--- config.mk ---
export PLATFORM = ihp-sg13g2
export DESIGN_NAME = rvc_compressor_packer
export DESIGN_NICKNAME = d
export VERILOG_FILES = /design/src/rtl/rvc_compressor_packer.sv
export SDC_FILE = /design/constraint.sdc
export NUM_CORES = 1
export LEC_CHECK = 0
export BUFFER_PORTS_ARGS = -buffer_cell sg13g2_buf_2
export CAP_MARGIN = 15
export CORE_MARGIN = 17
export CORE_UTILIZATION = 30
export DETAILED_ROUTE_END_ITERATION = 16
export PLACE_DENSITY_LB_ADDON = 0.3
export SETUP_SLACK_MARGIN = 0.2
export SLEW_MARGIN = 30
export SYNTH_ARGS = -nofsm -noshare
export SYNTH_HDL_FRONTEND = slang
export SYNTH_SLANG_ARGS = --single-unit
--- constraint.sdc ---
create_clock -name clk -period 2.2 [get_ports clk]
set_input_delay 0.22 -clock clk [delete_from_list [all_inputs] [get_ports clk]]
set_output_delay 0.22 -clock clk [all_outputs]
set_load 0.02 [all_outputs]
--- src/rtl/rvc_compressor_packer.sv ---
// ============================================================================
//  Module : rvc_compressor_packer
//  Brief  : Streaming RV32I->RVC compressor that packs halfwords into 32-bit words.
//  Rev    : 1.0  initial release
// ============================================================================
`default_nettype none

module rvc_compressor_packer #(
    parameter int CNT_W       = 16,
    parameter bit COMPRESS_EN = 1'b1
) (
    input  logic             clk,
    input  logic             reset_n,
    input  logic             in_valid,
    output logic             in_ready,
    input  logic [31:0]      in_instr,
    input  logic             flush,
    output logic             out_valid,
    input  logic             out_ready,
    output logic [31:0]      out_word,
    output logic             idle,
    output logic [CNT_W-1:0] count_compressed
);

    localparam logic [6:0]  c_OP_IMM  = 7'b0010011;
    localparam logic [6:0]  c_OP      = 7'b0110011;
    localparam logic [6:0]  c_LOAD    = 7'b0000011;
    localparam logic [6:0]  c_STORE   = 7'b0100011;
    localparam logic [15:0] c_CNOP    = 16'h0001;

    logic [6:0]  w_opcode, w_f7;
    logic [4:0]  w_rd, w_rs1, w_rs2;
    logic [2:0]  w_f3;
    logic [11:0] w_imm_i, w_imm_s;
    logic        w_small_imm, w_rd_c, w_rs1_c, w_rs2_c;
    logic        w_is_addi, w_is_add, w_is_lw, w_is_sw;
    logic        w_cvalid;
    logic [15:0] w_chalf;
    logic [1:0]  w_f2;
    logic        w_f2_ok;

    assign w_opcode = in_instr[6:0];
    assign w_rd     = in_instr[11:7];
    assign w_f3     = in_instr[14:12];
    assign w_rs1    = in_instr[19:15];
    assign w_rs2    = in_instr[24:20];
    assign w_f7     = in_instr[31:25];
    assign w_imm_i  = in_instr[31:20];
    assign w_imm_s  = {in_instr[31:25], in_instr[11:7]};

    // Immediate fits in 6-bit signed when bits [11:5] are a pure sign extension.
    assign w_small_imm = (w_imm_i[11:5] == {7{w_imm_i[5]}});
    assign w_rd_c      = (w_rd[4:3]  == 2'b01);
    assign w_rs1_c     = (w_rs1[4:3] == 2'b01);
    assign w_rs2_c     = (w_rs2[4:3] == 2'b01);

    assign w_is_addi = (w_opcode == c_OP_IMM) && (w_f3 == 3'b000);
    assign w_is_add  = (w_opcode == c_OP) && (w_f3 == 3'b000) && (w_f7 == 7'b0000000);
    assign w_is_lw   = (w_opcode == c_LOAD)  && (w_f3 == 3'b010);
    assign w_is_sw   = (w_opcode == c_STORE) && (w_f3 == 3'b010);

    always_comb begin
        w_f2    = 2'b00;
        w_f2_ok = 1'b0;
        if (w_opcode == c_OP) begin
            if (w_f7 == 7'b0100000 && w_f3 == 3'b000) begin
                w_f2 = 2'b00; w_f2_ok = 1'b1;
            end else if (w_f7 == 7'b0000000 && w_f3 == 3'b100) begin
                w_f2 = 2'b01; w_f2_ok = 1'b1;
            end else if (w_f7 == 7'b0000000 && w_f3 == 3'b110) begin
                w_f2 = 2'b10; w_f2_ok = 1'b1;
            end else if (w_f7 == 7'b0000000 && w_f3 == 3'b111) begin
                w_f2 = 2'b11; w_f2_ok = 1'b1;
            end
        end
    end

    always_comb begin
        w_cvalid = 1'b0;
        w_chalf  = 16'h0000;
        if (!COMPRESS_EN) begin
            w_cvalid = 1'b0;
        end else if (w_is_addi && w_rs1 == 5'd0 && w_rd != 5'd0 && w_small_imm) begin
            w_cvalid = 1'b1;
            w_chalf  = {3'b010, w_imm_i[5], w_rd, w_imm_i[4:0], 2'b01};
        end else if (w_is_addi && w_rs1 == w_rd && w_rd != 5'd0 && w_imm_i != 12'd0 && w_small_imm) begin
            w_cvalid = 1'b1;
            w_chalf  = {3'b000, w_imm_i[5], w_rd, w_imm_i[4:0], 2'b01};
        end else if (w_is_add && w_rs1 == 5'd0 && w_rd != 5'd0 && w_rs2 != 5'd0) begin
            w_cvalid = 1'b1;
            w_chalf  = {4'b1000, w_rd, w_rs2, 2'b10};
        end else if (w_is_add && w_rs1 == w_rd && w_rd != 5'd0 && w_rs2 != 5'd0) begin
            w_cvalid = 1'b1;
            w_chalf  = {4'b1001, w_rd, w_rs2, 2'b10};
        end else if (w_f2_ok && w_rs1 == w_rd && w_rd_c && w_rs2_c) begin
            w_cvalid = 1'b1;
            w_chalf  = {6'b100011, w_rd[2:0], w_f2, w_rs2[2:0], 2'b01};
        end else if (w_is_lw && w_rd_c && w_rs1_c && w_imm_i[11:7] == 5'd0 && w_imm_i[1:0] == 2'b00) begin
            w_cvalid = 1'b1;
            w_chalf  = {3'b010, w_imm_i[5:3], w_rs1[2:0], w_imm_i[2], w_imm_i[6], w_rd[2:0], 2'b00};
        end else if (w_is_sw && w_rs2_c && w_rs1_c && w_imm_s[11:7] == 5'd0 && w_imm_s[1:0] == 2'b00) begin
            w_cvalid = 1'b1;
            w_chalf  = {3'b110, w_imm_s[5:3], w_rs1[2:0], w_imm_s[2], w_imm_s[6], w_rs2[2:0], 2'b00};
        end
    end

    logic             out_valid_q, out_valid_d;
    logic [31:0]      out_word_q, out_word_d;
    logic             pend_q, pend_d;
    logic [15:0]      half_q, half_d;
    logic [CNT_W-1:0] cnt_q, cnt_d;
    logic             w_accept, w_flush;

    assign in_ready = !out_valid_q || out_ready;
    assign w_accept = in_valid && in_ready;
    // An accepted input takes priority over flush in the same cycle.
    assign w_flush  = flush && in_ready && !w_accept && pend_q;

    always_comb begin
        out_valid_d = out_valid_q && !out_ready;
        out_word_d  = out_word_q;
        pend_d      = pend_q;
        half_d      = half_q;
        cnt_d       = cnt_q;
        if (w_accept) begin
            if (w_cvalid) begin
                cnt_d = cnt_q + CNT_W'(1);
                if (pend_q) begin
                    out_word_d  = {w_chalf, half_q};
                    out_valid_d = 1'b1;
                    pend_d      = 1'b0;
                end else begin
                    half_d = w_chalf;
                    pend_d = 1'b1;
                end
            end else if (pend_q) begin
                out_word_d  = {in_instr[15:0], half_q};
                out_valid_d = 1'b1;
                half_d      = in_instr[31:16];
            end else begin
                out_word_d  = in_instr;
                out_valid_d = 1'b1;
            end
        end else if (w_flush) begin
            out_word_d  = {c_CNOP, half_q};
            out_valid_d = 1'b1;
            pend_d      = 1'b0;
        end
    end

    always_ff @(posedge clk or negedge reset_n) begin
        if (!reset_n) begin
            out_valid_q <= 1'b0;
            out_word_q  <= 32'h0;
            pend_q      <= 1'b0;
            half_q      <= 16'h0;
            cnt_q       <= '0;
        end else begin
            out_valid_q <= out_valid_d;
            out_word_q  <= out_word_d;
            pend_q      <= pend_d;
            half_q      <= half_d;
            cnt_q       <= cnt_d;
        end
    end

    assign out_valid        = out_valid_q;
    assign out_word         = out_word_q;
    assign idle             = !pend_q && !out_valid_q;
    assign count_compressed = cnt_q;

endmodule

`default_nettype wire

Word-level counts from Yosys, hierarchy flattened
Cells that the tools add are included.

storage, ports and cells
  bits in registers = 66
  output and inout port bits = 51
  word-level logic and storage cells = 122

operators by class
  add/subtract/negate cells = 1
  equality and inequality tests = 17
  mux-type cells = 40
  reductions and logical operators = 59

operators with widths
  operator               count
  $mux 16                10
  $mux 32                5
  $logic_and 1x1->1      39
  $eq 7x6->1 const B     3
  $mux 1                 20
  $add 16x1->16 const B  1
  $reduce_bool 12->1     1
  $logic_not 5->1        2
  $mux 2                 5
  $reduce_bool 5->1      2
  $eq 3x3->1 const B     3
  $eq 7x2->1 const B     1
  $eq 7x5->1 const B     1
  $logic_not 7->1        1
  $eq 2x1->1 const B     3
  $eq 6x6->1             1
  $reduce_and 2->1       3
  $eq 5x5->1             1
  $logic_not 1->1        4
  $logic_not 2->1        2
  $ne 2x2->1 const B     2
  $reduce_bool 2->1      2
  $eq 3x2->1 const B     1
  $logic_not 3->1        1
  3 further kinds        3

Depth between registers and ports, before layout
Gate-level depths: netlist of the first run.

  depth after elaboration = 18
  depth in mapped cells = 12
  mapped depth without buffers = 8

Least setup slack after synthesis of the first run
OpenSTA, ideal clock, no wires.

  path type = in2reg
  from = input port in_instr[4]
  to = register out_word_q[10] (netlist: out_word[10])
  setup time = 0.122 ns
  arrival time = 1.614 ns
  required time = 2.078 ns
  path slack = 0.464 ns
  stages = 11
  buffers on the path = 4
  cells stage by stage = buf_4 nor2b_1 nand4_1 nor4_2 nand3_1 and4_2 buf_8 a22oi_1 buf_8 buf_16 mux2_1

between the ends
  word-level cells in the longest chain between the ends = 15
  elaborated cells on any way between the ends = 45
  classes of those cells = 5 x eq/ne; 10 x mux; 30 x reduce/logical

RTL lines
  element                                                       line  RTL
  from (decl)                                                   16    input logic [31:0] in_instr,
  $eq 7x6->1                                                    60    assign w_is_sw = (w_opcode == c_STORE) && (w_f3 == 3'b010);
  $logic_and 1x1->1                                             60
  $logic_and 1x1->1 (4 in a row)                                101   end else if (w_is_sw && w_rs2_c && w_rs1_c && w_imm_s[11:7] == 5'd0 && w_imm_s[1:0] == 2'b00) begin
  $mux 1                                                        101
  $mux 1                                                        98    end else if (w_is_lw && w_rd_c && w_rs1_c && w_imm_i[11:7] == 5'd0 && w_imm_i[1:0] == 2'b00) begin
  $mux 1                                                        95    end else if (w_f2_ok && w_rs1 == w_rd && w_rd_c && w_rs2_c) begin
  $mux 1                                                        92    end else if (w_is_add && w_rs1 == w_rd && w_rd != 5'd0 && w_rs2 != 5'd0) begin
  $mux 1                                                        89    end else if (w_is_add && w_rs1 == 5'd0 && w_rd != 5'd0 && w_rs2 != 5'd0) begin
  $mux 1                                                        86    end else if (w_is_addi && w_rs1 == w_rd && w_rd != 5'd0 && w_imm_i != 12'd0 && w_small_imm) begin
  $mux 1 *                                                      83    end else if (w_is_addi && w_rs1 == 5'd0 && w_rd != 5'd0 && w_small_imm) begin
  $ne 3x3->1 (no source line) or $mux 32 (tied branches)        --
  $reduce_and 2->1 (no source line) or $mux 32 (tied branches)  --
  to (signal assigned)                                          160   out_word_q <= out_word_d;
  to (decl)                                                     108   logic [31:0] out_word_q, out_word_d;

Every way passes the cells marked *; elsewhere a longest branch is shown, timed or not.
A chain may end at the register's enable or synchronous reset.

Worst setup path in the final report of the first run
  from = input port in_instr[27]
  to = register cnt_q[15] (netlist: count_compressed[15])

between the ends
  word-level cells in the longest chain between the ends = 16
  elaborated cells on any way between the ends = 39
  classes of those cells = 2 x eq/ne; 12 x mux; 25 x reduce/logical

RTL lines
  element                              line  RTL
  $logic_not 7->1                      --
  $logic_and 1x1->1                    72    end else if (w_f7 == 7'b0000000 && w_f3 == 3'b111) begin
  $mux 1                               72
  $mux 1                               70    end else if (w_f7 == 7'b0000000 && w_f3 == 3'b110) begin
  $mux 1                               68    end else if (w_f7 == 7'b0000000 && w_f3 == 3'b100) begin
  $mux 1                               66    if (w_f7 == 7'b0100000 && w_f3 == 3'b000) begin
  $mux 1                               65    if (w_opcode == c_OP) begin
  $logic_and 1x1->1 (3 in a row)       95
  $mux 1                               95
  $mux 1                               92
  $mux 1                               89
  $mux 1                               86
  $mux 1 *                             83
  $reduce_and 2->1 (no source line) *  --
  to (signal assigned)                 163   cnt_q <= cnt_d;
  to (decl)                            111   logic [CNT_W-1:0] cnt_q, cnt_d;

Marked as above.

==> results.cfg, run 1 <==
[global_routing]
grt_pass1_vias = 4058
grt_usage_pct = 6.77
grt_overflow_total = 0
grt_max_degree = 17
grt_pass1_wl_mm = 28.5
antenna_found_initial = 0

[clock_network]
numCtsBuffers = 17
cts_setup_buffers = 0
clock-root-buffer = buf_8
cts_num_sinks = 66
clock_latency_ns = 0.29
clockBufferDepth = 2
cts_tree = done
cts_resized = 0
cts_hold_buffers = 0
htree_num_levels = 4
clk_pin_slew_ns = 0.03

[min_path]
holdPathStages = 3
holdCritStartpoint = in_valid
hold_path.class = input pin to flip-flop

[floorplanning]
rows = 41
dieHeight_um = 193
die-area_um2 = 37400
ios = 88
initial_core_util_pct = 30.9
core_um2 = 24600
tapCellCount = 0
die_w_um = 193

[finish]
utilization_pct = 36.9
drive_gt1_share_pct = 21.5
final_cell_mix = buf_2 (95), dfrbpq_1 (66), nand2_1 (57)
syn2layout_area_growth_pct = 19.1
mostFrequentLayoutCell = buf_2
diodes = 0
nNetsFinal = 610

[worst_setup_path]
reg2reg_depth = 8
path_class = input pin to flip-flop
reg2reg_from = out_valid
required_ns = 2.37
max_stage_delay_ns = 0.27
cp_cell_sequence = buf_2, nor4_2, nand3b_1, nor4_1, a22oi_1, and4_2, buf_2, buf_4, nor4_2, nand3_1, xnor2_1
critPathMaxFanout = 7
cp_num_cells = 11
critPathCaptureType = flip-flop
crit_buf_inv = 3
slowest_stage = nor4_1
cp_top_family = simple AND/OR/NAND/NOR gates
cp-startpoint = in_instr[27]
start_kind = input pin
arrival_ns = 1.99

[timing]
period_needed_ns = 1.82
timing.slew.headroom_pct = 79.2
fin_tns_setup_ns = 0
drv_fanout = 1
fmax_ghz = 0.549
setup_viol = 0
fin_ws_ns = 0.378
grt_setup_unrepaired = no
drv_slew = 0
tightest_slew_ns = 0.521
fin_worst_skew_ns = 0.00530
min_period_over_period_pct = 82.8
hold_viol = 0

[yosys]
synth_seq_cells = 66
synth_area_leader_cell = dfrbpq_1
netlist-cell-type-count = 36
synth_seq_area_share_pct = 42.4
syn-num-nets = 494
syn_inst = 457
synth_top_cell_area_share_pct = 42.4
synth.avg_cell_area_um2 = 16.7
synth.cell_area_um2 = 7620
ys_warn_count = 1
synth.top_cells.by_area = dfrbpq_1 (42%), mux2_1 (9.0%), nand2_1 (5.4%)
synthFlopType = dfrbpq_1

[pwr]
p_sw_share_pct = 21.5
p_int_uw = 3630
power.density_nw_per_um2 = 510
pwr-share-comb_pct = 18.6
clkPwrFrac_pct = 33.5
p_leak_uw = 1.02
power_frac_seq_pct = 48.0
ir_drop_mv = 13.1
power_switching_uw = 993

[routing]
vias = 3833
wl_metal2_mm = 8.98
remaining_drc_errors = 0
wl_mm = 18.7
wl_metal3_mm = 8.64
via_per_inst = 6.55
ant_nets = 0
drt_iter0_markers = 193
firstDrtPassIters = 4
wl_per_cell_um = 31.9
wl_metal4_mm = 1.03

[place]
dp_slack_ns = 0.0847
dp_hpwl_mm = 15.2
gp_congestion = 0.519
io_buffer_count = 87

[flow_run]
drv_cap = 0

[run_status]
violations = fanout limit
status = complete, but fails checks
[registers in the layout, summed over array words and instances, names as in the netlist]
name              count
pend_q                1
half_q               16
out_word             32
out_valid             1
count_compressed     16
[layer usage]
layer   part of all wire, %  vias to the layer above  track usage [%]
Metal1                    -                     1913                -
Metal2                   48                     1775             16.3
Metal3                   46                      140             11.2
Metal4                  5.5                        5            0.119
Metal5                 0.18                        -                0
[worst reg2reg max path, stage delays in order, from the launching register on]
cell      delay (ns)
dfrbpq_1        0.19
nor2b_1         0.10
inv_1           0.09
nand2_1         0.09
nor4_1          0.25
buf_2           0.19
buf_2           0.15
mux2_1          0.19
mux2_1          0.11
[metrics by stage]
step | std cells | power (uW) | cell area [um2] | hold WS [ns]
after floorplan | 457 | 2790 | 7620 | 0.262
after global placement | 554 | 3110 | 8250 | 0.274
after detailed placement | 554 | 3110 | 8250 | 0.276
after CTS | 585 | 4680 | 9080 | 0.121
after global routing | 585 | 4830 | 9080 | 0.126
final | 585 | 4630 | 9080 | 0.140
[kinds of logic (layout without fill, tap and decap cells)]
group | after synthesis | count (layout) | share of synthesized area (%)
compound gates | 99 | 99 | 13.7
xor+xnor | 21 | 21 | 4.00
buf+inv | 45 | 173 | 7.52
flops | 66 | 66 | 42.4
mux | 38 | 38 | 9.05
simple gates | 188 | 188 | 23.3
[final cells by class]
cell class	instances	area [um2]
clock inverter	14	76.2
clock buffer	17	749
timing repair buffer	130	1140
multi-input combinational	346	3810
sequential	66	3230
fill	1586	15500
inverter	12	65.3
[path summary, 6_finish.rpt]
kind / end / slack, ns
hold / removal: pend_q / 0.14
max in group asynchronous: count_compressed[2] / 1.38
setup / recovery: count_compressed[15] / 0.38
setup reg to reg: out_word[14] / 0.72
hold reg to reg: out_word[31] / 0.28
min in group asynchronous: out_word[12] / 0.17
[Yosys cell counts (all sizes together), types with 8 or more instances]
master	instances
a21o	25
a21oi	27
a221oi	8
a22oi	8
and2	17
buf	33
dfrbpq	66
inv	12
mux2	38
nand2	58
nand3	13
nand4	13
nor2	17
nor2b	11
nor3	13
nor4	15
o21ai	31
xnor2	15
[power groups by stage]
stage                     sequential [uW]  clock, uW  combinational [uW]
after CTS                            2230       1570                 877
final                                2220       1550                 859
after detailed placement             2240          0                 875
after global placement               2240          0                 870
after global routing                 2250       1630                 942
after floorplan                      2330          0                 465
Power figures use the tool's default switching activity.
==> run 2: changes to the inputs <==
==> constraint.sdc (replaced) <==
create_clock -name clk -period 1.6 [get_ports clk]
set_input_delay 0.16 -clock clk [delete_from_list [all_inputs] [get_ports clk]]
set_output_delay 0.16 -clock clk [all_outputs]
set_load 0.02 [all_outputs]
==> run 2 against run 1 <==
Effect of this change:
- the flow finishes with violations (fanout limit, setup timing)
- total power is 44% higher
- register-to-register slack got worse by 0.62 ns
- cell count rose by 29%
- die area is the same
- routed wire length increased by 15%
- sequential power is 38% higher
==> results.cfg, run 2 (synthesized netlist as in run 1, its figures left out) <==
[finish]
drive_gt1_share_pct = 28.3
largest_reg_flops = 32
utilization_pct = 45.7
diodes = 0
multi_input_area_um2 = 4050
syn2layout_area_growth_pct = 47.8
ff_latch_area_um2 = 3230
mostFrequentLayoutCell = buf_1
final_cell_mix = buf_1 (160), buf_2 (103), dfrbpq_1 (66)
n_fill_cell = 1480
nNetsFinal = 781

[global_routing]
grt_max_degree = 17
grt_usage_pct = 7.58
antenna_found_initial = 0
grt_pass1_wl_mm = 31.6
grt_pass1_vias = 4610
grt_overflow_total = 0

[worst_setup_path]
path_class = input pin to flip-flop
critPathCaptureType = flip-flop
rrSetupSlack_ns = 0.10
critPathMaxFanout = 5
reg2reg_depth = 7
r2r_end = count_compressed[15]
start_kind = input pin
reg2reg_from = count_compressed[2]
arrival_ns = 1.83
required_ns = 1.78
cp-startpoint = in_instr[27]

[place]
io_buffer_count = 87
dp_slack_ns = -0.381
gp_congestion = 0.572
dp_hpwl_mm = 17.1

[floorplanning]
die_w_um = 193
rows = 41
die-area_um2 = 37400
dieHeight_um = 193
tapCellCount = 0
initial_core_util_pct = 30.9
core_um2 = 24600
ios = 88

[run_status]
status = complete, but fails checks
violations = fanout limit, setup timing

[timing]
hold_viol = 0
fmax_ghz = 0.606
fin_ws_ns = -0.0496
period_needed_ns = 1.65
min_period_over_period_pct = 103
holdWs_ns = 0.123
fin_worst_skew_ns = 0.0140
drv_slew = 0
tightest_slew_ns = 0.313
setup_viol = 9
grt_setup_unrepaired = yes
fin_tns_setup_ns = -0.216
timing.slew.headroom_pct = 87.5
drv_fanout = 1

[clock_network]
htree_num_levels = 4
clock-root-buffer = buf_8
clk_pin_slew_ns = 0.03
cts_tree = done
clockBufferDepth = 2
numCtsBuffers = 17
clock_latency_ns = 0.30
cts_num_sinks = 66
cts_hold_buffers = 0

[routing]
firstDrtPassIters = 4
drt_iter0_markers = 276
remaining_drc_errors = 0
wl_per_cell_um = 28.4
ant_nets = 0
vias = 4549
wl_mm = 21.5
via_per_inst = 6.02

[pwr]
p_leak_uw = 0.921
ir_drop_mv = 7.84
power.density_nw_per_um2 = 592

[min_path]
hold_path.class = input pin to asynchronous set/reset pin

[flow_run]
drv_cap = 0
==> run 2: cell types whose count changed in the layout (fill, tap and decap cells not counted), moves of 8 or more <==
cell     delta
buf_2       +8
buf_8      +27
nand2_1    -13
buf_1     +127
a21oi_1    -15
nand2_2    +13
a21oi_2    +15
==> run 2: how the worst max path moves through the flow <==
stage / cells after the start / slack (ns) / endpoint
floorplan: 11 / -0.03 / out_word[10]
finish: 14 / -0.05 / half_q[11]
global route: 16 / -0.08 / half_q[11]
CTS: 14 / 0.07 / out_word[19]
global placement: 12 / -0.34 / half_q[7]
detailed placement: 12 / -0.38 / out_word[19]
==> run 2: metal layers <==
metal | track usage (%) | up-vias | routed length [um]
Metal3 | 11.8 | 138 | 9130
Metal2 | 19.1 | 2137 | 11200
Metal5 | 0 | - | 1
Metal4 | 0.214 | 2 | 1100
Metal1 | - | 2272 | -
==> run 2: what timing repair did <==
action / in CTS / in global routing
pin swaps: 21 / 15
setup buffers: 25 / 18
resized for setup: 44 / 45
setup endpoints to repair: 66 / 66
==> run 2: critical path, cell delays in order <==
cell and delay (ns):
buf_2 0.07, nor4_2 0.16, buf_2 0.12, nand3b_1 0.15, nor4_2 0.17, a22oi_1 0.12
buf_1 0.11, and4_2 0.15, buf_1 0.09, mux2_2 0.19, buf_8 0.11, buf_8 0.07
a21oi_2 0.08, a21o_1 0.09
==> run 2: through the flow <==
| step | total power, uW | instances | area (um2) |
|---|---|---|---|
| 4_1_cts | 6650 | 738 | 10700 |
| 3_5_place_dp | 4410 | 682 | 9340 |
| 3_3_place_gp | 4400 | 682 | 9340 |
| 5_1_grt | 6960 | 756 | 11300 |
| 6_report | 6670 | 756 | 11300 |
| 2_1_floorplan | 3870 | 457 | 7750 |
==> run 2: where the power goes <==
group / internal (uW) / switching [uW]
clock network: 1520 / 621
registers: 2890 / 177
logic: 773 / 680
==> run 2: cell type report <==
type	count	area share (%)
repair buffers	301	27.4
clock buffers	17	6.65
flip-flops and latches	66	28.7
inverters	12	0.580
clock inverters	14	0.677
multi-input cells	346	36.0
==> run 3: changes to the inputs <==
--- a/config.mk
+++ b/config.mk
@@ -8,7 +8,7 @@
 export BUFFER_PORTS_ARGS = -buffer_cell sg13g2_buf_2
 export CAP_MARGIN = 15
 export CORE_MARGIN = 17
-export CORE_UTILIZATION = 30
+export CORE_UTILIZATION = 40
 export DETAILED_ROUTE_END_ITERATION = 16
 export PLACE_DENSITY_LB_ADDON = 0.3
 export SETUP_SLACK_MARGIN = 0.2
==> run 3 against run 2 <==
Effect of this change:
- the flow finishes with violations (fanout limit)
- final area down 5.6%
- total power is 14% lower
- critical path type unchanged
- first-iteration DRC count increased by 14%
- routed wire length decreased by 5.9%
- worst setup slack improved by 0.21 ns
- register-to-register slack better by 0.12 ns
- sequential power about the same
- clock skew shrank 0.0066 ns
==> results.cfg, run 3 (synthesized netlist as in run 1, its figures left out) <==
[clock_network]
clockBufferDepth = 2
clock_latency_ns = 0.34
numCtsBuffers = 17
clk_pin_slew_ns = 0.03
htree_num_levels = 4
cts_num_sinks = 66
cts_tree = done
clock-root-buffer = buf_4

[routing]
via_per_inst = 5.99
ant_nets = 0
drt_iter0_markers = 315
vias = 4424
wl_per_cell_um = 27.4
firstDrtPassIters = 5
remaining_drc_errors = 0
wl_mm = 20.2

[finish]
nNetsFinal = 763
layout.cells.non_filler = 738
mostFrequentLayoutCell = buf_1
diodes = 0
final_cell_mix = buf_1 (152), buf_2 (100), dfrbpq_1 (65)
n_fill_cell = 1063
syn2layout_area_growth_pct = 39.5
largest_reg_flops = 32
drive_gt1_share_pct = 28.5

[worst_setup_path]
path_class = input pin to flip-flop
start_kind = input pin
arrival_ns = 1.65
critPathCaptureType = flip-flop
critPathMaxFanout = 5
required_ns = 1.82

[pwr]
p_leak_uw = 0.571
ir_drop_mv = 10.7
power.density_nw_per_um2 = 537

[min_path]
hold_path.class = input pin to flip-flop

[timing]
drv_fanout = 1
grt_setup_unrepaired = yes
holdWs_ns = 0.0267
fin_worst_skew_ns = 0.00741
timing.slew.headroom_pct = 89.2
min_period_over_period_pct = 89.7
fmax_ghz = 0.696
hold_viol = 0
setup_viol = 0
drv_slew = 0
period_needed_ns = 1.44
tightest_slew_ns = 0.271

[floorplanning]
core_um2 = 18700
initial_core_util_pct = 40.8
dieHeight_um = 172
die_w_um = 172
tapCellCount = 0
ios = 88
die-area_um2 = 29600
rows = 36

[global_routing]
grt_usage_pct = 9.06
antenna_found_initial = 0
grt_pass1_vias = 4350
grt_pass1_wl_mm = 29.8
grt_overflow_total = 0
grt_max_degree = 17

[run_status]
violations = fanout limit
status = complete, but fails checks

[place]
io_buffer_count = 87
gp_congestion = 0.524
dp_hpwl_mm = 16.2
dp.cells = 675

[flow_run]
drv_cap = 0
run 3: critical path, stage by stage:
cell	delay, ns
buf_16	0.06
nor2_2	0.14
buf_1	0.11
nand4_1	0.11
buf_2	0.11
nor4_2	0.19
buf_1	0.11
a221oi_1	0.08
o21ai_1	0.07
buf_2	0.13
a22oi_1	0.12
a21oi_1	0.15
a21o_1	0.10
run 3: repair_timing:
action | CTS | global route
setup buffers | 8 | 24
pin swaps | 12 | 42
endpoints found under the setup margin | 52 | 64
cloned | 0 | 0
gates resized for setup | 9 | 79
hold buffers | 0 | 0
run 3: worst paths after layout:
path,from,endpoint,slack [ns],depth (start not counted)
min in group asynchronous,reset_n,count_compressed[2],0.05,1
setup / recovery,in_instr[3],out_word[19],0.16,13
hold reg to reg,count_compressed[15],count_compressed[15],0.27,1
max in group asynchronous,reset_n,out_word[8],1.01,3
setup reg to reg,out_valid,half_q[10],0.22,8
hold / removal,in_valid,pend_q,0.03,3
run 3: power breakdown:
part / switching (uW) / internal (uW)
Sequential: 190 / 2890
Combinational: 650 / 727
Clock: 473 / 779
Total: 1310 / 4400
run 3: layout make-up:
cell class / count / area [um2] / share of cell area (%)
flip-flops and latches: 66 / 3240 / 30.4
multi-input cells: 346 / 4060 / 38.2
repair buffers: 283 / 2810 / 26.4
clock inverters: 14 / 76.2 / 0.717
inverters: 12 / 65.3 / 0.614
clock buffers: 17 / 392 / 3.69
run 3: metrics by stage:
stage	total power [uW]	setup TNS [ns]	util (%)	setup WS (ns)	instance area [um2]
floorplan	3870	-0.360	-	-0.0279	7750
global route	5980	0	56.9	0.0781	10600
CTS	5640	0	52.7	0.189	9850
detailed placement	4370	-13.26	49.5	-0.291	9250
finish	5710	0	56.9	0.164	10600
global placement	4340	-11.00	49.5	-0.244	9250
run 3: per-layer routing:
metal	wire, um	part of all wire [%]	vias up	global-route usage (%)
Metal5	6	0.030	-	0
Metal4	1130	5.6	2	0
Metal3	8480	42	187	14.1
Metal2	10600	52	2006	23.2
Metal1	-	-	2229	-
